$ cat src/rtl/ecpu_bus_pkg.sv
// Shared types and constants for the unified-memory Wishbone arbiter.
package ecpu_bus_pkg;

   typedef enum logic [1:0] {ARB_IDLE, ARB_BUSY_I, ARB_BUSY_D} arb_state_e;
   typedef enum logic {OWN_IMEM, OWN_DMEM} owner_e;

   localparam int unsigned WB_XLEN  = 32;
   localparam int unsigned WB_SEL_W = WB_XLEN / 8;

endpackage

$ cat src/rtl/wb_mem_arbiter_if.sv
// Classic Wishbone port bundle; "master" drives requests, "slave" returns responses.
interface wb_mem_arbiter_if #(
   parameter int unsigned ADDR_WIDTH = 32,
   parameter int unsigned XLEN       = 32
) ();
   logic                  cyc;
   logic                  stb;
   logic                  we;
   logic [ADDR_WIDTH-1:0] adr;
   logic [XLEN-1:0]       dat_w;
   logic [XLEN/8-1:0]     sel;
   logic                  ack;
   logic                  err;
   logic [XLEN-1:0]       dat_r;

   modport master (output cyc, stb, we, adr, dat_w, sel, input ack, err, dat_r);
   modport slave  (input cyc, stb, we, adr, dat_w, sel, output ack, err, dat_r);
endinterface

$ cat src/rtl/wb_arb_picker.sv
// Combinational grant decision for the IDLE cycle: single requester wins, ties go
// to the master opposite the last owner (round robin) or to dmem (fixed).
module wb_arb_picker
   import ecpu_bus_pkg::*;
(
   input  logic [1:0] req_i,
   input  owner_e     last_owner_i,
   input  logic       rr_en_i,
   output owner_e     grant_o,
   output logic       valid_o
);

   always_comb begin
      valid_o = |req_i;
      case (req_i)
         2'b01:   grant_o = OWN_IMEM;
         2'b10:   grant_o = OWN_DMEM;
         2'b11: begin
            if (rr_en_i) begin
               grant_o = (last_owner_i == OWN_IMEM) ? OWN_DMEM : OWN_IMEM;
            end else begin
               grant_o = OWN_DMEM;
            end
         end
         default: grant_o = OWN_IMEM;
      endcase
   end

endmodule

$ cat src/rtl/wb_mem_arbiter.sv
// Shares one classic Wishbone slave between the fetch (imem) and load/store (dmem)
// masters, with a registered grant FSM, per-transfer timeout and contention counter.
module wb_mem_arbiter
   import ecpu_bus_pkg::*;
#(
   parameter int unsigned ADDR_WIDTH  = 32,
   parameter int unsigned XLEN        = WB_XLEN,
   parameter int unsigned ROUND_ROBIN = 1,
   parameter int unsigned TIMEOUT_CYC = 256
) (
   input  logic                   clk_i,
   input  logic                   rst_ni,
   wb_mem_arbiter_if.slave        imem,
   wb_mem_arbiter_if.slave        dmem,
   wb_mem_arbiter_if.master       mem,
   output logic [1:0]             owner_o,
   output logic [31:0]            contention_cnt_o
);

   localparam int unsigned    TW      = (TIMEOUT_CYC > 0) ? $clog2(TIMEOUT_CYC + 1) : 1;
   localparam logic [TW-1:0]  TO_LAST = (TIMEOUT_CYC > 0) ? TW'(TIMEOUT_CYC - 1) : '0;
   localparam logic           RR_EN   = (ROUND_ROBIN != 0);

   arb_state_e     r_state;
   owner_e         r_last_owner;
   logic [TW-1:0]  r_timer;
   logic [1:0]     r_owner;
   logic [31:0]    r_cnt;

   logic [1:0]     w_req;
   owner_e         w_grant;
   logic           w_valid;
   logic           w_busy;
   logic           w_own_cyc;
   logic           w_resp;
   logic           w_timeout;

   assign w_req     = {dmem.cyc & dmem.stb, imem.cyc & imem.stb};
   assign w_busy    = (r_state == ARB_BUSY_I) || (r_state == ARB_BUSY_D);
   assign w_own_cyc = (r_state == ARB_BUSY_I) ? imem.cyc :
                      (r_state == ARB_BUSY_D) ? dmem.cyc : 1'b0;
   assign w_resp    = mem.ack | mem.err;
   // A slave response in the last allowed cycle beats the forced error.
   assign w_timeout = (TIMEOUT_CYC != 0) && w_busy && w_own_cyc && !w_resp && (r_timer == TO_LAST);

   assign owner_o          = r_owner;
   assign contention_cnt_o = r_cnt;

   wb_arb_picker u_picker (
      .req_i        (w_req),
      .last_owner_i (r_last_owner),
      .rr_en_i      (RR_EN),
      .grant_o      (w_grant),
      .valid_o      (w_valid)
   );

   always_comb begin
      mem.cyc    = 1'b0;
      mem.stb    = 1'b0;
      mem.we     = 1'b0;
      mem.adr    = '0;
      mem.dat_w  = '0;
      mem.sel    = '0;
      imem.ack   = 1'b0;
      imem.err   = 1'b0;
      imem.dat_r = '0;
      dmem.ack   = 1'b0;
      dmem.err   = 1'b0;
      dmem.dat_r = '0;
      case (r_state)
         ARB_BUSY_I: begin
            if (!w_timeout) begin
               mem.cyc   = imem.cyc;
               mem.stb   = imem.stb;
               mem.we    = imem.we;
               mem.adr   = imem.adr;
               mem.dat_w = imem.dat_w;
               mem.sel   = imem.sel;
            end else begin
               mem.cyc   = 1'b0;
            end
            // Responses stop the moment the owner abandons the cycle.
            if (imem.cyc) begin
               imem.ack   = mem.ack;
               imem.err   = mem.err | w_timeout;
               imem.dat_r = mem.dat_r;
            end else begin
               imem.ack   = 1'b0;
            end
         end
         ARB_BUSY_D: begin
            if (!w_timeout) begin
               mem.cyc   = dmem.cyc;
               mem.stb   = dmem.stb;
               mem.we    = dmem.we;
               mem.adr   = dmem.adr;
               mem.dat_w = dmem.dat_w;
               mem.sel   = dmem.sel;
            end else begin
               mem.cyc   = 1'b0;
            end
            if (dmem.cyc) begin
               dmem.ack   = mem.ack;
               dmem.err   = mem.err | w_timeout;
               dmem.dat_r = mem.dat_r;
            end else begin
               dmem.ack   = 1'b0;
            end
         end
         default: begin
            mem.cyc = 1'b0;
         end
      endcase
   end

   always_ff @(posedge clk_i or negedge rst_ni) begin
      if (!rst_ni) begin
         r_state      <= ARB_IDLE;
         r_last_owner <= OWN_IMEM;
         r_timer      <= '0;
         r_owner      <= 2'b00;
         r_cnt        <= 32'd0;
      end else begin
         case (r_state)
            ARB_IDLE: begin
               r_timer <= '0;
               if (w_req == 2'b11 && r_cnt != 32'hFFFF_FFFF) begin
                  r_cnt <= r_cnt + 32'd1;
               end
               if (w_valid) begin
                  r_state <= (w_grant == OWN_DMEM) ? ARB_BUSY_D : ARB_BUSY_I;
                  r_owner <= (w_grant == OWN_DMEM) ? 2'b10 : 2'b01;
               end else begin
                  r_owner <= 2'b00;
               end
            end
            ARB_BUSY_I, ARB_BUSY_D: begin
               if (!w_own_cyc || w_resp || w_timeout) begin
                  r_state <= ARB_IDLE;
                  r_owner <= 2'b00;
                  r_timer <= '0;
                  if (w_own_cyc && w_resp) begin
                     r_last_owner <= (r_state == ARB_BUSY_D) ? OWN_DMEM : OWN_IMEM;
                  end
               end else begin
                  r_timer <= r_timer + TW'(1);
               end
            end
            default: begin
               r_state <= ARB_IDLE;
               r_owner <= 2'b00;
            end
         endcase
      end
   end

endmodule
$ cat src/flat_wrapper.sv
// flat-port wrapper written by rule: the top's interface ports become plain ports
module wb_mem_arbiter_flat import ecpu_bus_pkg::*;
#(
   parameter int unsigned ADDR_WIDTH  = 32,
   parameter int unsigned XLEN        = WB_XLEN,
   parameter int unsigned ROUND_ROBIN = 1,
   parameter int unsigned TIMEOUT_CYC = 256
)
  (clk_i, rst_ni, owner_o, contention_cnt_o, imem_cyc, imem_stb, imem_we, imem_adr, imem_dat_w, imem_sel, imem_ack, imem_err, imem_dat_r, dmem_cyc, dmem_stb, dmem_we, dmem_adr, dmem_dat_w, dmem_sel, dmem_ack, dmem_err, dmem_dat_r, mem_cyc, mem_stb, mem_we, mem_adr, mem_dat_w, mem_sel, mem_ack, mem_err, mem_dat_r);
  wb_mem_arbiter_if #(.ADDR_WIDTH(ADDR_WIDTH), .XLEN(XLEN)) imem_i ();
  wb_mem_arbiter_if #(.ADDR_WIDTH(ADDR_WIDTH), .XLEN(XLEN)) dmem_i ();
  wb_mem_arbiter_if #(.ADDR_WIDTH(ADDR_WIDTH), .XLEN(XLEN)) mem_i ();
  input  logic clk_i;
  input  logic rst_ni;
  output logic [1:0] owner_o;
  output logic [31:0] contention_cnt_o;
  input wire logic [$bits(imem_i.cyc)-1:0] imem_cyc;
  input wire logic [$bits(imem_i.stb)-1:0] imem_stb;
  input wire logic [$bits(imem_i.we)-1:0] imem_we;
  input wire logic [$bits(imem_i.adr)-1:0] imem_adr;
  input wire logic [$bits(imem_i.dat_w)-1:0] imem_dat_w;
  input wire logic [$bits(imem_i.sel)-1:0] imem_sel;
  output wire logic [$bits(imem_i.ack)-1:0] imem_ack;
  output wire logic [$bits(imem_i.err)-1:0] imem_err;
  output wire logic [$bits(imem_i.dat_r)-1:0] imem_dat_r;
  input wire logic [$bits(dmem_i.cyc)-1:0] dmem_cyc;
  input wire logic [$bits(dmem_i.stb)-1:0] dmem_stb;
  input wire logic [$bits(dmem_i.we)-1:0] dmem_we;
  input wire logic [$bits(dmem_i.adr)-1:0] dmem_adr;
  input wire logic [$bits(dmem_i.dat_w)-1:0] dmem_dat_w;
  input wire logic [$bits(dmem_i.sel)-1:0] dmem_sel;
  output wire logic [$bits(dmem_i.ack)-1:0] dmem_ack;
  output wire logic [$bits(dmem_i.err)-1:0] dmem_err;
  output wire logic [$bits(dmem_i.dat_r)-1:0] dmem_dat_r;
  output wire logic [$bits(mem_i.cyc)-1:0] mem_cyc;
  output wire logic [$bits(mem_i.stb)-1:0] mem_stb;
  output wire logic [$bits(mem_i.we)-1:0] mem_we;
  output wire logic [$bits(mem_i.adr)-1:0] mem_adr;
  output wire logic [$bits(mem_i.dat_w)-1:0] mem_dat_w;
  output wire logic [$bits(mem_i.sel)-1:0] mem_sel;
  input wire logic [$bits(mem_i.ack)-1:0] mem_ack;
  input wire logic [$bits(mem_i.err)-1:0] mem_err;
  input wire logic [$bits(mem_i.dat_r)-1:0] mem_dat_r;
  assign imem_i.cyc = imem_cyc;
  assign imem_i.stb = imem_stb;
  assign imem_i.we = imem_we;
  assign imem_i.adr = imem_adr;
  assign imem_i.dat_w = imem_dat_w;
  assign imem_i.sel = imem_sel;
  assign imem_ack = imem_i.ack;
  assign imem_err = imem_i.err;
  assign imem_dat_r = imem_i.dat_r;
  assign dmem_i.cyc = dmem_cyc;
  assign dmem_i.stb = dmem_stb;
  assign dmem_i.we = dmem_we;
  assign dmem_i.adr = dmem_adr;
  assign dmem_i.dat_w = dmem_dat_w;
  assign dmem_i.sel = dmem_sel;
  assign dmem_ack = dmem_i.ack;
  assign dmem_err = dmem_i.err;
  assign dmem_dat_r = dmem_i.dat_r;
  assign mem_cyc = mem_i.cyc;
  assign mem_stb = mem_i.stb;
  assign mem_we = mem_i.we;
  assign mem_adr = mem_i.adr;
  assign mem_dat_w = mem_i.dat_w;
  assign mem_sel = mem_i.sel;
  assign mem_i.ack = mem_ack;
  assign mem_i.err = mem_err;
  assign mem_i.dat_r = mem_dat_r;
  wb_mem_arbiter #(.ADDR_WIDTH(ADDR_WIDTH), .XLEN(XLEN), .ROUND_ROBIN(ROUND_ROBIN), .TIMEOUT_CYC(TIMEOUT_CYC)) u_core (.clk_i(clk_i), .rst_ni(rst_ni), .imem(imem_i), .dmem(dmem_i), .mem(mem_i), .owner_o(owner_o), .contention_cnt_o(contention_cnt_o));
endmodule
$ cat config.mk
export PLATFORM = asap7
export DESIGN_NAME = wb_mem_arbiter_flat
export DESIGN_NICKNAME = d
export VERILOG_FILES = /design/src/rtl/ecpu_bus_pkg.sv /design/src/rtl/wb_mem_arbiter_if.sv /design/src/rtl/wb_arb_picker.sv /design/src/rtl/wb_mem_arbiter.sv /design/src/flat_wrapper.sv
export SDC_FILE = /design/constraint.sdc
export NUM_CORES = 1
export LEC_CHECK = 0
export BUFFER_PORTS_ARGS = -buffer_cell BUFx2_ASAP7_75t_R
export CORE_MARGIN = 1.2
export CORE_UTILIZATION = 47
export CORNER = WC
export DETAILED_ROUTE_END_ITERATION = 6
export GPL_ROUTABILITY_DRIVEN = 0
export PLACE_DENSITY = 0.92
export SLEW_MARGIN = 20
export SYNTH_ARGS = -nofsm -noshare
export SYNTH_HDL_FRONTEND = slang
export SYNTH_SLANG_ARGS = --single-unit
$ cat constraint.sdc
# times in ps, capacitances in fF
create_clock -name clk_i -period 980 [get_ports clk_i]
set_input_delay 196 -clock clk_i [delete_from_list [all_inputs] [get_ports clk_i]]
set_output_delay 196 -clock clk_i [all_outputs]
set_load 2 [all_outputs]
# [Word level (Yosys, flattened, before mapping)]
# Cells that the tools add are included.
[word_totals] word_cells=79 reg_bits=46 inputBits=178 output_inout_bits=173
[op_classes] eq_ne=8 addsub=2 n_bitwise=4 mux=43 reduce_logical=17
[ops] cell="32-bit two-way mux" n=8
[ops] cell="32-bit case mux with 2 select lines" n=2
[ops] cell="32-bit by 1-bit adder with 32-bit output (second input constant)" n=1
[ops] cell="32-bit inequality test (second input constant)" n=1
[ops] cell="1-bit two-way mux" n=18
[ops] cell="9-bit case mux with 2 select lines" n=1
[ops] cell="9-bit by 1-bit adder with 9-bit output (second input constant)" n=1
[ops] cell="9-bit by 8-bit == test with 1-bit output (second input constant)" n=1
[ops] cell="9-bit two-way mux" n=1
[ops] cell="2-bit two-way mux" n=4
[ops] cell="4-bit two-way mux" n=2
[ops] cell="1-bit case mux with 2 select lines" n=4
[ops] cell="2-bit case mux with 2 select lines" n=2
[ops] cell="4-bit case mux with 2 select lines" n=1
[ops] cell="2-bit == test (second input constant)" n=3
[ops] cell="1-bit logical AND" n=5
[ops] cell="2-bit AND reduction" n=2
[ops] cell="2-bit OR reduction" n=2
[ops] cell="1-bit logical OR" n=3
[ops] cell="3-bit AND reduction" n=1
[ops] cell="1-bit AND" n=2
[ops] cell="2-bit by 1-bit == test with 1-bit output (second input constant)" n=1
[ops] cell="1-bit zero test" n=2
[ops] cell="2-bit zero test" n=1
[ops] cell="4 further kinds" n=5

# [Logic depth before layout (Yosys ltp)]
# Gate-level depths: netlist (run 1).
[logic_depth] ltp_word=9 mapped_depth=7 mapped_depth_nobuf=5

# [Cells and area by module]
# Synthesis (run 1) repeated with hierarchy kept, for this count alone.
[unflattened] hier_cells=477 area_unflattened_um2=59.209
[by_module_without_submodules] mod="wb_mem_arbiter" n_inst=1 seq_area_each_um2=17.438 cells_per_inst=473 area_per_inst_um2=58.801
[by_module_without_submodules] mod="wb_arb_picker" n_inst=1 seq_area_each_um2=0.000 cells_per_inst=4 area_per_inst_um2=0.408

# [Worst setup path before layout (run 1)]
# OpenSTA, ideal clock, no wires.
[synth_path] kind="input port to output port" from="input port dmem_cyc" to="output port mem_cyc" n_path_buf=1 required_time_ps=784.0 path_stages=6 slack_ps=332.2 arrival_time_ps=451.8 path_cell_list="AND2x2 AND2x2 OA21x2 NAND2x1 BUFx2 OA21x2"
[synth_via] elab_chain_cells=7 elab_cells_between_ends=8 classes_between="mux (5); reduce/logical (3)"
[synth_lines] item="start: declaration" line="flat_wrapper.sv:26" source="input wire logic [$bits(dmem_i.cyc)-1:0] dmem_cyc;"
[synth_lines] item="1-bit two-way mux" line="wb_mem_arbiter.sv:41" source="(r_state == ARB_BUSY_D) ? dmem.cyc : 1'b0;"
[synth_lines] item="1-bit two-way mux" line="wb_mem_arbiter.sv:40" source="assign w_own_cyc = (r_state == ARB_BUSY_I) ? imem.cyc :"
[synth_lines] item="1-bit logical AND (3 in a row)" line="wb_mem_arbiter.sv:44" source="assign w_timeout = (TIMEOUT_CYC != 0) && w_busy && w_own_cyc && !w_resp && (r_timer == TO_LAST);"
[synth_lines] item="1-bit two-way mux (on tied branches)" line="wb_mem_arbiter.sv:92, wb_mem_arbiter.sv:72"
[synth_lines] item="1-bit case mux with 2 select lines *" line="wb_mem_arbiter.sv:70" source="case (r_state)"
[synth_lines] item="end: declaration" line="flat_wrapper.sv:35" source="output wire logic [$bits(mem_i.cyc)-1:0] mem_cyc;"
# Every way passes the cells marked *; elsewhere a longest branch is shown, timed or not.

# [Worst setup path in the final report (run 1)]
[layout_path] from="register u_core.r_state[0]" to="output port mem_adr[28]"
[layout_via] elab_chain_cells=8 elab_cells_between_ends=11 classes_between="eq/ne (2); mux (5); reduce/logical (4)"
[layout_lines] item="start: declaration" line="wb_mem_arbiter.sv:24" source="arb_state_e r_state;"
[layout_lines] item="start signal: assignment" line="wb_mem_arbiter.sv:131" source="r_state <= (w_grant == OWN_DMEM) ? ARB_BUSY_D : ARB_BUSY_I;"
[layout_lines] item="2-bit == test" line="wb_mem_arbiter.sv:39, wb_mem_arbiter.sv:41, wb_mem_arbiter.sv:70"
[layout_lines] item="1-bit two-way mux" line="wb_mem_arbiter.sv:41"
[layout_lines] item="1-bit two-way mux" line="wb_mem_arbiter.sv:40"
[layout_lines] item="1-bit logical AND (3 in a row)" line="wb_mem_arbiter.sv:44"
[layout_lines] item="32-bit two-way mux (on tied branches)" line="wb_mem_arbiter.sv:92, wb_mem_arbiter.sv:72"
[layout_lines] item="32-bit case mux with 2 select lines *" line="wb_mem_arbiter.sv:70"
[layout_lines] item="end: declaration" line="flat_wrapper.sv:38" source="output wire logic [$bits(mem_i.adr)-1:0] mem_adr;"
# Marks and branches as above.

==> results of run 1 <==
-- cells in the mapped netlist, drive strengths merged (8+ instances only) --
| library cell | count | area share, % |
|---|---|---|
| AO22 | 70 | 15 |
| AOI21 | 8 | 1.5 |
| OA21 | 9 | 1.5 |
| OR3 | 12 | 1.7 |
| DFFASRHQN | 46 | 28 |
| OR4 | 17 | 2.9 |
| BUF | 38 | 4.8 |
| AND2 | 118 | 17 |
| XNOR2 | 14 | 3.8 |
| AND3 | 51 | 7.3 |
| INV | 46 | 3.3 |
| AND4 | 9 | 1.6 |
| AO21 | 9 | 1.3 |
| NOR2 | 15 | 2.1 |
| OR2 | 10 | 1.5 |
-- power groups by stage --
stage | logic [mW] | clock network [mW] | registers [mW]
after floorplan | 0.0400 | 0 | 0.0428
after global placement | 0.0651 | 0 | 0.0438
after detailed placement | 0.0657 | 0 | 0.0438
after CTS | 0.0658 | 0.0272 | 0.0429
after global routing | 0.0686 | 0.0287 | 0.0434
final | 0.0657 | 0.0271 | 0.0429
-- metal layers --
layer | GRT usage [%] | vias to the layer above | wire length [um]
M7 | 0 | - | 0
M6 | 0 | 0 | 0
M5 | 6.99 | 0 | 212
M4 | 7.96 | 230 | 394
M3 | 26.9 | 692 | 1050
M2 | 27.6 | 3371 | 684
M1 | - | 2454 | -
-- through the flow --
stage | hold slack, ps | cell area, sq um | setup WS (ps) | std cells
floorplan | 82.2 | 63.4 | 332 | 551
global placement | 88.3 | 88.9 | 215 | 952
detailed placement | 87.8 | 88.9 | 213 | 952
CTS | 88.3 | 89.8 | 194 | 960
global route | 94.0 | 89.8 | 165 | 960
finish | 88.8 | 89.8 | 183 | 960
-- cells by family (layout without fill, tap and decap cells) --
kind of cell           Yosys count  in the layout  share of synthesized area, %
AO/OA/AOI/OAI                  108            108                          21.8
XOR/XNOR                        15             15                          4.09
buffers and inverters           84            411                          8.03
other                            1             46                        0.0713
AND/OR/NAND/NOR                252            252                          37.6
flip-flops                      46             46                          28.4
-- flip-flops by register name, summed over array words and instances (netlist names) --
name / cells
u_core.contention_cnt_o: 32
u_core.r_timer: 9
u_core.owner_o: 2
u_core.r_state: 2
u_core.r_last_owner: 1
-- how the worst max path moves through the flow --
stage / startpoint / end / slack, ps / cells past startpoint
after floorplan: dmem_cyc / mem_cyc / 332 / 6
after global placement: dmem_cyc / mem_dat_w[6] / 215 / 8
after detailed placement: dmem_cyc / mem_dat_w[6] / 213 / 8
after CTS: u_core.r_state[0] / mem_adr[2] / 194 / 6
after global routing: u_core.r_state[0] / mem_adr[2] / 165 / 6
final: u_core.r_state[0] / mem_adr[28] / 183 / 6
-- final cells by class --
| type | count | area, sq um | area share, % |
|---|---|---|---|
| well taps | 82 | 2.39 | 2.66 |
| multi-input cells | 375 | 39.0 | 43.4 |
| clock buffers | 8 | 0.962 | 1.07 |
| inverters | 46 | 2.03 | 2.26 |
| tie cells | 46 | 2.01 | 2.24 |
| repair buffers | 357 | 26.0 | 29.0 |
| flip-flops and latches | 46 | 17.4 | 19.4 |
==> results by stage, run 1 <==
STA:
- Setup violations remaining at the end of the flow were counted as 0.
- For the final routed database, the setup TNS stands at 0 ps.
- Timing would allow up to ~1300 MHz.
- The actual slew at the worst max-slew pin is approximately 230 ps.
- The final hold violation count is 0.
- Measured against its own limit, the worst slew margin works out to 28.9%.
- The final max-slew violation count is 0.
- The final cycle utilization of the critical path is 81.3%.
- For the final database, setup skew stands at ~5.0 ps.
- The minimum clock period after layout is between 700 and 800 ps.
- Setup repair after global routing left no endpoint under its margin.

GRT:
- Entering global routing, the biggest net connects approximately 70 pins.
- The overall overflow remaining after global route is 0.
- The global-route wire length before repair is between 3 and 4 mm.
- The via count of the first global-routing pass was 6065.
- The total global-route track usage is between 10 and 15%.

Logic synthesis:
- Of all flip-flops after synthesis, the portion carrying an async set or reset was 100%.
- In this run the cell area of the synthesized design comes to around 60 sq um.
- In this run, synthesis produced a sequential element count of 46.
- Synthesis handed over a netlist of 506 instances.
- The yosys synthesis warning count is 1.
- The count of different cell masters after synthesis is 33.
- The sequential element share of the synthesized area is 28.4%.
- The synthesized area divided by synthesized cell count is approximately 0.12 sq um.
- The most used flip-flop cell after synthesis is DFFASRHQNx1.

Drt:
- In the routed design, unresolved DRC markers number 0.
- Summed over all layers, the routed wires come to 2.34 mm.
- The average routed wire per standard cell is between 2 and 2.5 um.
- The number of DRC markers after the initial detailed-route iteration is around 120.
- After detailed routing, the number of vias per cell comes to 7.03.
- The pre-antenna-repair detailed-routing pass consisted of 4 iterations.
- Once detail routing completed, the nets flagged for antenna violations numbered 0.
- Summing over every cut layer, the via total after detailed routing is roughly 6700.

Worst setup path:
- The total buffers and inverters traversed by the critical path is 3.
- The worst register-to-register path has a setup slack of around 440 ps.
- The reg-to-reg startpoint is u_core.contention_cnt_o[8].
- The worst reg2reg path depth is 5.
- In this run the critical register-to-register path is captured at u_core.contention_cnt_o[22].
- The start-to-end type of the worst setup path is register to output port.
- The critical-path cell with the highest stage delay is DFFASRHQNx1.
- The largest fanout on the critical path is 54.
- Walking the worst path, the cells encountered are INVx1 -> AND2x2 -> BUFx2 -> AO22x1 -> AND2x2 -> BUFx2.
- STA classifies the critical path startpoint as a register.
- The required time of the worst setup path is slightly below 800 ps.
- The type of destination of the critical path is an output port.
- The data arrival time of the critical path is about 600 ps.
- The largest single stage delay on the critical path is roughly 130 ps.
- Grouping stages by cell kind, the critical path spends the most delay in buffers and inverters.

Clock tree:
- The clock tree from TritonCTS is done.
- After clock tree synthesis, the flow added hold-fix buffers numbering 0.
- The number of cells upsized or downsized after cts is 0.
- The cell sitting at the root of the clock tree is a BUFx4.
- After clock tree synthesis, the clock-pin slew on the worst setup and hold paths is approximately 38 ps.
- The number of clock buffers added by TritonCTS is 5.
- After clock tree synthesis, the setup repair step added 0 buffers.
- The clock drives 46 sinks.
- The H-tree was split into 2 levels.
- The clock latency of the later-clocked register in the worst-skew pair is between 80 and 90 ps.
- The clock passes through at most 2 buffers.

Pwr:
- Power spread over the standard cell area amounts to 1510 nW/um^2.
- The switching part of the total is 36.5%.
- The sequential share of power is between 30% and 40%.
- For this design the total switching power over the nets is 0.0495 mW.
- Summed over all cells, the static leakage comes to between 1000 and 1500 nW.
- The worst-case IR drop observed on VDD is approximately 900 uV.
- Combinational logic is responsible for between 40% and 50% of the overall power.
- In this run, the clock network consumes approximately a fifth of the power.
- The internal power is 0.0850 mW.
- The final total power is approximately 0.14 mW.

Place:
- The post-detailed-placement half-perimeter wirelength is roughly 2.0 mm.
- Buffers placed on the I/O ports in this run total 350.

Die:
- The die covers about 190 sq um.
- In this run the standard cell core region covers about 130 sq um.
- After floorplanning, the core was divided into 41 placement rows.
- The number of top-level pins is approximately 350.
- The die is 13.8 um tall.
- From left edge to right edge, the die measures about 14 um.
- The starting density of the core is approximately 49%.

Hold path:
- The depth of the worst hold-timing path is 1.
- The path with the worst hold slack has its endpoint at u_core.contention_cnt_o[31].
- The startpoint identified for the worst hold timing path is u_core.contention_cnt_o[31].
- The class of the worst hold path is register to register.

Cells and area:
- Leaving out fill and tap cells, the most frequent cells in the layout are BUFx2 (357), AND2x2 (118), AO22x1 (70), AND3x1 (51).
- The number of antenna cells inserted is 0.
- At the end of the flow, the number of nets in the layout was ~1100.
- Leaving out fill and tap cells, the most frequent cell in the layout is BUFx2.
- Of the cells placed in the final design, the portion with a size suffix greater than 1 is between 50% and 60%.
- The count of filler cells inserted in the layout is 697.
- The utilization after layout is ~72%.
- The area growth from synthesis to layout is 46.4%.

Flow run:
- The tool flagged a number of max-cap violations equal to 0.

Run status:
- The flow ran to the end, and the final reports show no timing, DRC or antenna violations.
Note: power is estimated with default switching activity, not from simulation.
==> run 2: changes to the inputs <==
--- a/config.mk
+++ b/config.mk
@@ -5,13 +5,14 @@
 export SDC_FILE = /design/constraint.sdc
 export NUM_CORES = 1
 export LEC_CHECK = 0
+export ABC_AREA = 1
 export BUFFER_PORTS_ARGS = -buffer_cell BUFx2_ASAP7_75t_R
 export CORE_MARGIN = 1.2
-export CORE_UTILIZATION = 47
+export CORE_UTILIZATION = 42
 export CORNER = WC
 export DETAILED_ROUTE_END_ITERATION = 6
 export GPL_ROUTABILITY_DRIVEN = 0
-export PLACE_DENSITY = 0.92
+export PLACE_DENSITY = 0.83
 export SLEW_MARGIN = 20
 export SYNTH_ARGS = -nofsm -noshare
 export SYNTH_HDL_FRONTEND = slang
==> constraint.sdc (replaced) <==
# times in ps, capacitances in fF
create_clock -name clk_i -period 647 [get_ports clk_i]
set_input_delay 129.4 -clock clk_i [delete_from_list [all_inputs] [get_ports clk_i]]
set_output_delay 129.4 -clock clk_i [all_outputs]
set_load 2 [all_outputs]
==> results by stage, run 2 <==
Pwr:
- For this design the ratio of total power to cell area is 2010 nW/um^2.
- The worst-case IR drop observed on VDD is between 900 and 1000 uV.
- The static power due to leakage is ~1300 nW.
- The final total power is 0.206 mW.

STA:
- The count of final setup violators is 0.
- The final critical path takes up a little over nine tenths of the cycle.
- Setup repair after global routing left no endpoint under its margin.
- Derived from the worst setup path, the maximum achievable clock frequency is roughly 1600 MHz.
- The final max-slew violation count was 0.
- The final setup TNS is 0 ps.
- The minimum clock period after layout is approximately 640 ps.
- The actual slew at the worst max-slew pin is ~190 ps.
- The final hold violation count came to 0.
- Headroom to the max-slew limit came out at about 40%.
- The clock arrives with ~5.5 ps of skew.

Logic synthesis:
- Synthesis inferred 46 register bits.
- After technology mapping, the gate count stands at 617.
- For this run, asynchronously set or reset flops after synthesis account for 100%.
- In the synthesized netlist the dominant register cell turns out to be DFFASRHQNx1.
- Ranked by instance count, the synthesized netlist is headed by AND2x2 (84), AND3x1 (74), NOR2x1 (74), AO22x1 (71), INVx1 (61).
- After synthesis, the cell types taking the most area are DFFASRHQNx1 (24%), AO22x1 (13%), AND2x2 (10%).
- Of the synthesized area, sequential elements account for ~24%.
- The yosys synthesis warning count is 1.
- In this run the cell area of the synthesized design comes to about 72 sq um.
- The most common cell in the netlist is AND2x2.
- The leading area contributor after synthesis is DFFASRHQNx1.
- The count of different cell masters after synthesis is 29.
- The top cell type by area accounts for 24.1% of the synthesized area.
- After synthesis, the mean cell area works out to between 0.1 and 0.15 sq um.

Die:
- In this run the count of I/O pins placed on the die edge is 351.
- In this run the core area contains 48 standard-cell rows.
- The die covers about 240 sq um.
- The total core area is 169 sq um.
- From left edge to right edge, the die measures 15.5 um.
- The height of the die is between 15 and 20 um.
- The starting density of the core is between 40 and 50%.

Worst setup path:
- The start-to-end type of the worst setup path is register to output port.
- The required time of the worst setup path is ~520 ps.
- The startpoint kind of the worst setup timing path is a register.
- The data arrival time of the critical path is 510 ps.
- The type of destination of the critical path is an output port.
- The largest fanout on the critical path is 73.

Clock tree:
- The clock latency of the later-clocked register in the worst-skew pair is 84 ps.
- Clock-pin slew was measured on the worst setup and hold paths at around 38 ps.
- In this run the clock root is driven by a BUFx4.
- The number of buffers created by CTS is 5.
- The tree built by TritonCTS fans out to between 40 and 50 sinks.
- The number of hold buffers added after CTS is 0.
- The clock tree from TritonCTS is done.
- The number of H-tree branching levels is 2.
- The clock passes through at most 2 buffers.

Hold path:
- The class of the worst hold path is primary input to asynchronous set/reset pin.

GRT:
- The maximum number of pins on one net before global-route repair is between 70 and 80.
- The total overflow left after global routing is 0.
- The global-route wire length before repair is 3.83 mm.
- The via count of the first global-routing pass is around 6700.
- The total global-route track usage is between 10% and 20%.

Run status:
- The flow ran to the end, and the final reports show no timing, DRC or antenna violations.

Cells and area:
- Of the cells placed in the final design, the portion with a size suffix greater than 1 is about half.
- The layout overhead on the synthesized area is 41.4%.
- The count of filler cells inserted in the layout is between 900 and 1000.
- In the layout the commonest cells are BUFx2 (365), AND2x2 (84), AND3x1 (74), NOR2x1 (73), AO22x1 (70).
- The library cell used most frequently in the layout, excluding fill and tap cells, is BUFx2.
- For this run, the post-layout net count is about 1200.
- The utilization after layout is 60.4%.
- The number of antenna cells inserted is 0.
- The number of flip-flops in the largest register is 32.

Place:
- The port buffer count is 350.
- The post-detailed-placement half-perimeter wirelength is between 2 and 2.5 mm.

Drt:
- The number of DRC markers after the initial detailed-route iteration is between 100 and 150.
- The average routed wire per standard cell is approximately 2.4 um.
- Summed over all layers, the routed wires come to between 2 and 3 mm.
- The routed via count is between 7000 and 8000.
- The remaining design rule violation count is 0.
- The remaining antenna violation count is 0.
- The post-detailed-route via-to-cell ratio is between 6 and 7.
- The first detailed-routing pass took 3 iterations.

Flow run:
- The number of max-cap violations is 0.
==> run 2: cell families (layout without fill, tap and decap cells) <==
logic type,after synthesis,in the layout,share of synthesized area (%)
DFF,46,46,24.1
other,1,46,0.0604
xor gates and xnor gates,18,18,4.05
and+or+nand+nor,324,324,42.3
buffers and inverters,106,443,8.48
AOI/OAI and AO/OA,122,122,21.0
==> run 2: per-layer routing <==
metal / global-route usage, % / vias up / routed length [um]
M1: - / 2755 / -
M2: 24.4 / 3672 / 802
M3: 21.9 / 626 / 1070
M4: 8.19 / 217 / 441
M5: 9.13 / 2 / 343
M6: 0 / 0 / 0
M7: 0 / - / 0
==> run 2: metrics by stage <==
stage                     std cells  hold WS (ps)  instance area (sq um)  setup WS, ps
after floorplan                 662          79.7                   74.3           119
after global routing           1095          34.2                    102          1.92
after detailed placement       1081          83.4                    101          60.6
final                          1095          38.7                    102          7.17
after global placement         1081          83.1                    101          66.7
after CTS                      1092          82.8                    102        -0.250
==> run 2: worst paths after layout <==
path                                         from                     endpoint  slack [ps]  cells after the start
worst min register to register  u_core.owner_o[1]            u_core.owner_o[1]          82                      1
worst min-delay path                       rst_ni          u_core.r_last_owner          39                      1
worst max-delay path            u_core.r_state[0]                  mem_adr[17]           7                      7
worst max register to register  u_core.r_state[0]  u_core.contention_cnt_o[22]         165                      9
max in group asynchronous                  rst_ni  u_core.contention_cnt_o[27]         489                      3
min in group clk_i              u_core.owner_o[1]            u_core.owner_o[1]          82                      1
==> run 2: final cells by class <==
| cell class | count | area [sq um] | area share, % |
|---|---|---|---|
| multi-input cells | 464 | 48.8 | 47.7 |
| repair buffers | 372 | 27.7 | 27.1 |
| flip-flops and latches | 46 | 17.4 | 17.0 |
| inverters | 63 | 2.81 | 2.75 |
| well taps | 96 | 2.80 | 2.73 |
| tie cells | 46 | 2.01 | 1.97 |
| clock buffers | 7 | 0.656 | 0.641 |
| clock inverters | 1 | 0.0729 | 0.0712 |
==> run 2: power by group <==
part / switching (mW) / internal, mW
combinational: 0.0593 / 0.0586
clock: 0.0207 / 0.0138
sequential: 0.00495 / 0.0469
total: 0.0849 / 0.119
==> run 2: what timing repair did <==
item	CTS	global route
setup endpoints to repair	61	62
resized for setup	0	7
cloned	0	0
setup buffers	3	1
pin swaps	1	0
==> run 2: worst max-delay path: stages (launching register included) <==
cell,delay [ps]
DFFASRHQNx1,115
BUFx2,49
BUFx2,39
NOR2x1,27
BUFx10,52
AO22x1,58
AND2x2,32
BUFx2,31
==> run 3: changes to the inputs <==
--- a/config.mk
+++ b/config.mk
@@ -7,6 +7,7 @@
 export LEC_CHECK = 0
 export ABC_AREA = 1
 export BUFFER_PORTS_ARGS = -buffer_cell BUFx2_ASAP7_75t_R
+export CORE_ASPECT_RATIO = 1.75
 export CORE_MARGIN = 1.2
 export CORE_UTILIZATION = 42
 export CORNER = WC
==> results by stage, run 3 (same netlist as run 2, synthesis figures left out) <==
Worst setup path:
- The type of destination of the critical path is an output port.
- The required time of the worst setup path is 518 ps.
- The internal reg-to-reg setup slack is about 85 ps.
- The worst register-to-register path begins at u_core.contention_cnt_o[17].
- For the worst setup path, the data arrival time is about 510 ps.
- The largest fanout on the critical path is about 100.
- The critical path is of the register to output port type.
- The endpoint identified for the worst register-to-register timing path is u_core.contention_cnt_o[20].
- The number of cells on the worst reg-to-reg path is 8.
- The end of the critical path is mem_dat_w[8].
- The startpoint kind of the worst setup timing path is a register.
- The start point of the critical path is u_core.r_state[1].

STA:
- The final cycle utilization of the critical path is 98.4%.
- The actual slew at the worst max-slew pin is between 200 and 250 ps.
- The final max-slew violation count is 0.
- The maximum achievable frequency is approximately 1600 MHz.
- The final hold violation count is 0.
- The final setup TNS is 0 ps.
- The worst clock skew is slightly below 6 ps.
- The worst-case headroom to the max-slew limit is roughly 30%.
- The clock period could shrink to 636 ps.
- Setup repair after global routing left no endpoint under its margin.
- The count of final setup violators is 0.

Cells and area:
- The library cell used most frequently in the layout, excluding fill and tap cells, is BUFx2.
- The combined flip-flop and latch cell area is 17.4 sq um.
- The library cells used most frequently in the layout, excluding fill and tap cells, are BUFx2 (362), AND2x2 (84), NOR2x1 (74), AND3x1 (74), AO22x1 (71).
- The number of antenna cells inserted is 0.
- The utilization after layout is approximately three fifths.
- The count of nets after finishing is approximately 1200.
- Once layout is complete, the cells apart from fillers number roughly 1100.
- The multi-input combinational cells in the finished layout cover a total of a little under 50 sq um.
- The register with the most flip-flops in the layout has 32 of them.
- The count of filler cells inserted in the layout is just over 900.
- The share of post-route cells with drive strength above 1 is between 50% and 60%.
- From synthesis to final layout, the design area changed by 42.3%.

Die:
- ~350 I/O pins were placed.
- Measured along the y axis, the die boundary spans roughly 20 um.
- The floorplan step defined a die boundary enclosing around 240 sq um.
- The total core area is 167 sq um.
- The initial utilization of the core area, before any placement, comes to a little over two fifths.
- The total number of placement rows is between 60 and 70.
- The die span in x is 12.3 um.

Pwr:
- In this run the power density over the cells is approximately 2000 nW/um^2.
- Of the total power, the clock network draws around 20%.
- The final total power is 0.211 mW.
- Net switching is 39.5% of the power.
- Of the total power, registers draw about 25%.
- The share of total power dissipated in combinational logic is 55.5%.
- For this design the static power due to leakage is around 1300 nW.
- Cell internal power was estimated by the tool at 0.126 mW.
- The peak ir drop on the vdd network is between 1000 and 1500 uV.
- The analysis attributes to net switching a power of 0.0834 mW.

Flow run:
- The tool flagged a number of max-cap violations equal to 0.

GRT:
- The via count of the first global-routing pass came to around 6600.
- The overall overflow remaining after global route is 0.
- The first global-routing pass estimated roughly 3.8 mm of wire.
- The maximum number of pins on one net before global-route repair is ~110.
- For this run, the total global-route usage over all layers was measured as approximately 12%.

Place:
- The instance count after placement with tap cells included is ~1100.
- The port buffer count is between 300 and 400.
- The post-detailed-placement half-perimeter wirelength is about 2.2 mm.

Drt:
- Detailed routing inserted a total of 7189 vias.
- In the routed layout, each cell is associated on average with a via count of around 6.4.
- The average routed wire per standard cell is approximately 2.3 um.
- In the routed design, unresolved DRC markers number 0.
- The remaining antenna violation count is 0.
- The number of DRC markers after the initial detailed-route iteration is 157.
- Before antenna repair, the detailed router went through 4 iterations.
- The total routed wirelength is roughly 2.6 mm.

Clock tree:
- The number of buffers created by CTS is 5.
- The tree built by TritonCTS fans out to 46 sinks.
- TritonCTS built the clock tree.
- Hold repair after CTS inserted 0 buffers.
- The number of buffers on the longest clock path is 2.
- The H-tree was split into 2 levels.
- Clock-pin slew was measured on the worst setup and hold paths at 39 ps.
- The tree is rooted in a BUFx4.
- The clock latency of the later-clocked register in the worst-skew pair is 84 ps.

Hold path:
- The path class of the tightest hold or removal check is primary input to asynchronous set/reset pin.

Run status:
- The run finished with clean final reports.
## run 3: changes by cell type in the layout (fill, tap and decap cells not counted)
| cell | delta |
|---|---|
| BUFx2 | -3 |
| BUFx6f | -3 |
| BUFx10 | +2 |
| AO22x1 | +1 |
| AO22x2 | -1 |
| BUFx3 | +1 |
| BUFx4f | -1 |
| BUFx8 | +1 |
| INVx1 | -1 |
| INVx2 | +1 |
| INVx3 | -1 |
| NOR2x1 | +1 |
| NOR2x2 | -1 |
## run 3: worst min-delay path by stage
stage	from	to	slack, ps	cells past startpoint
after detailed placement	u_core.owner_o[0]	u_core.owner_o[0]	85	1
after CTS	u_core.owner_o[0]	u_core.owner_o[0]	85	1
after global placement	u_core.owner_o[0]	u_core.owner_o[0]	84	1
final	rst_ni	u_core.contention_cnt_o[0]	35	1
after floorplan	u_core.owner_o[0]	u_core.owner_o[0]	80	1
after global routing	rst_ni	u_core.contention_cnt_o[28]	31	1
## run 3: routing by layer
layer,GRT usage [%],part of all wire (%),routed length [um]
M7,0,0,0
M6,0,0,0
M5,4.24,6.7,175
M4,6.23,16,422
M3,26.7,49,1290
M2,22.5,28,729
## run 3: critical path, cell delays in order, from the launching register on
cell         delay [ps]
DFFASRHQNx1         106
BUFx2                52
NOR2x1               27
BUFx10               54
AO22x1               69
AND2x2               32
BUFx2                35
## run 3: metrics by stage
stage               hold WS, ps  setup WS, ps  instance area (sq um)
finish                     35.5          10.6                    103
global placement           83.9          50.9                    101
CTS                        85.0          8.94                    102
detailed placement         85.5          46.1                    101
floorplan                  79.7           119                   74.3
global route               31.1         0.635                    103
## run 3: power groups by stage
stage,logic [mW],clock network (mW),registers (mW)
6_report,0.117,0.0418,0.0521
4_1_cts,0.117,0.0425,0.0521
2_1_floorplan,0.0741,0,0.0526
5_1_grt,0.122,0.0444,0.0524
3_3_place_gp,0.116,0,0.0534
3_5_place_dp,0.116,0,0.0534
## run 3: final cells by class
| class | count | share of cell area [%] |
|---|---|---|
| clock buffers | 8 | 0.934 |
| well taps | 126 | 3.57 |
| inverters | 63 | 2.75 |
| tie cells | 46 | 1.95 |
| flip-flops and latches | 46 | 16.9 |
| multi-input cells | 464 | 47.3 |
| repair buffers | 368 | 26.5 |
## run 3: repair_timing
action	CTS	global route
cloned	0	0
setup buffers	1	1
setup endpoints to repair	63	55
pin swaps	0	1
hold endpoints to repair	0	0
resized for setup	1	4
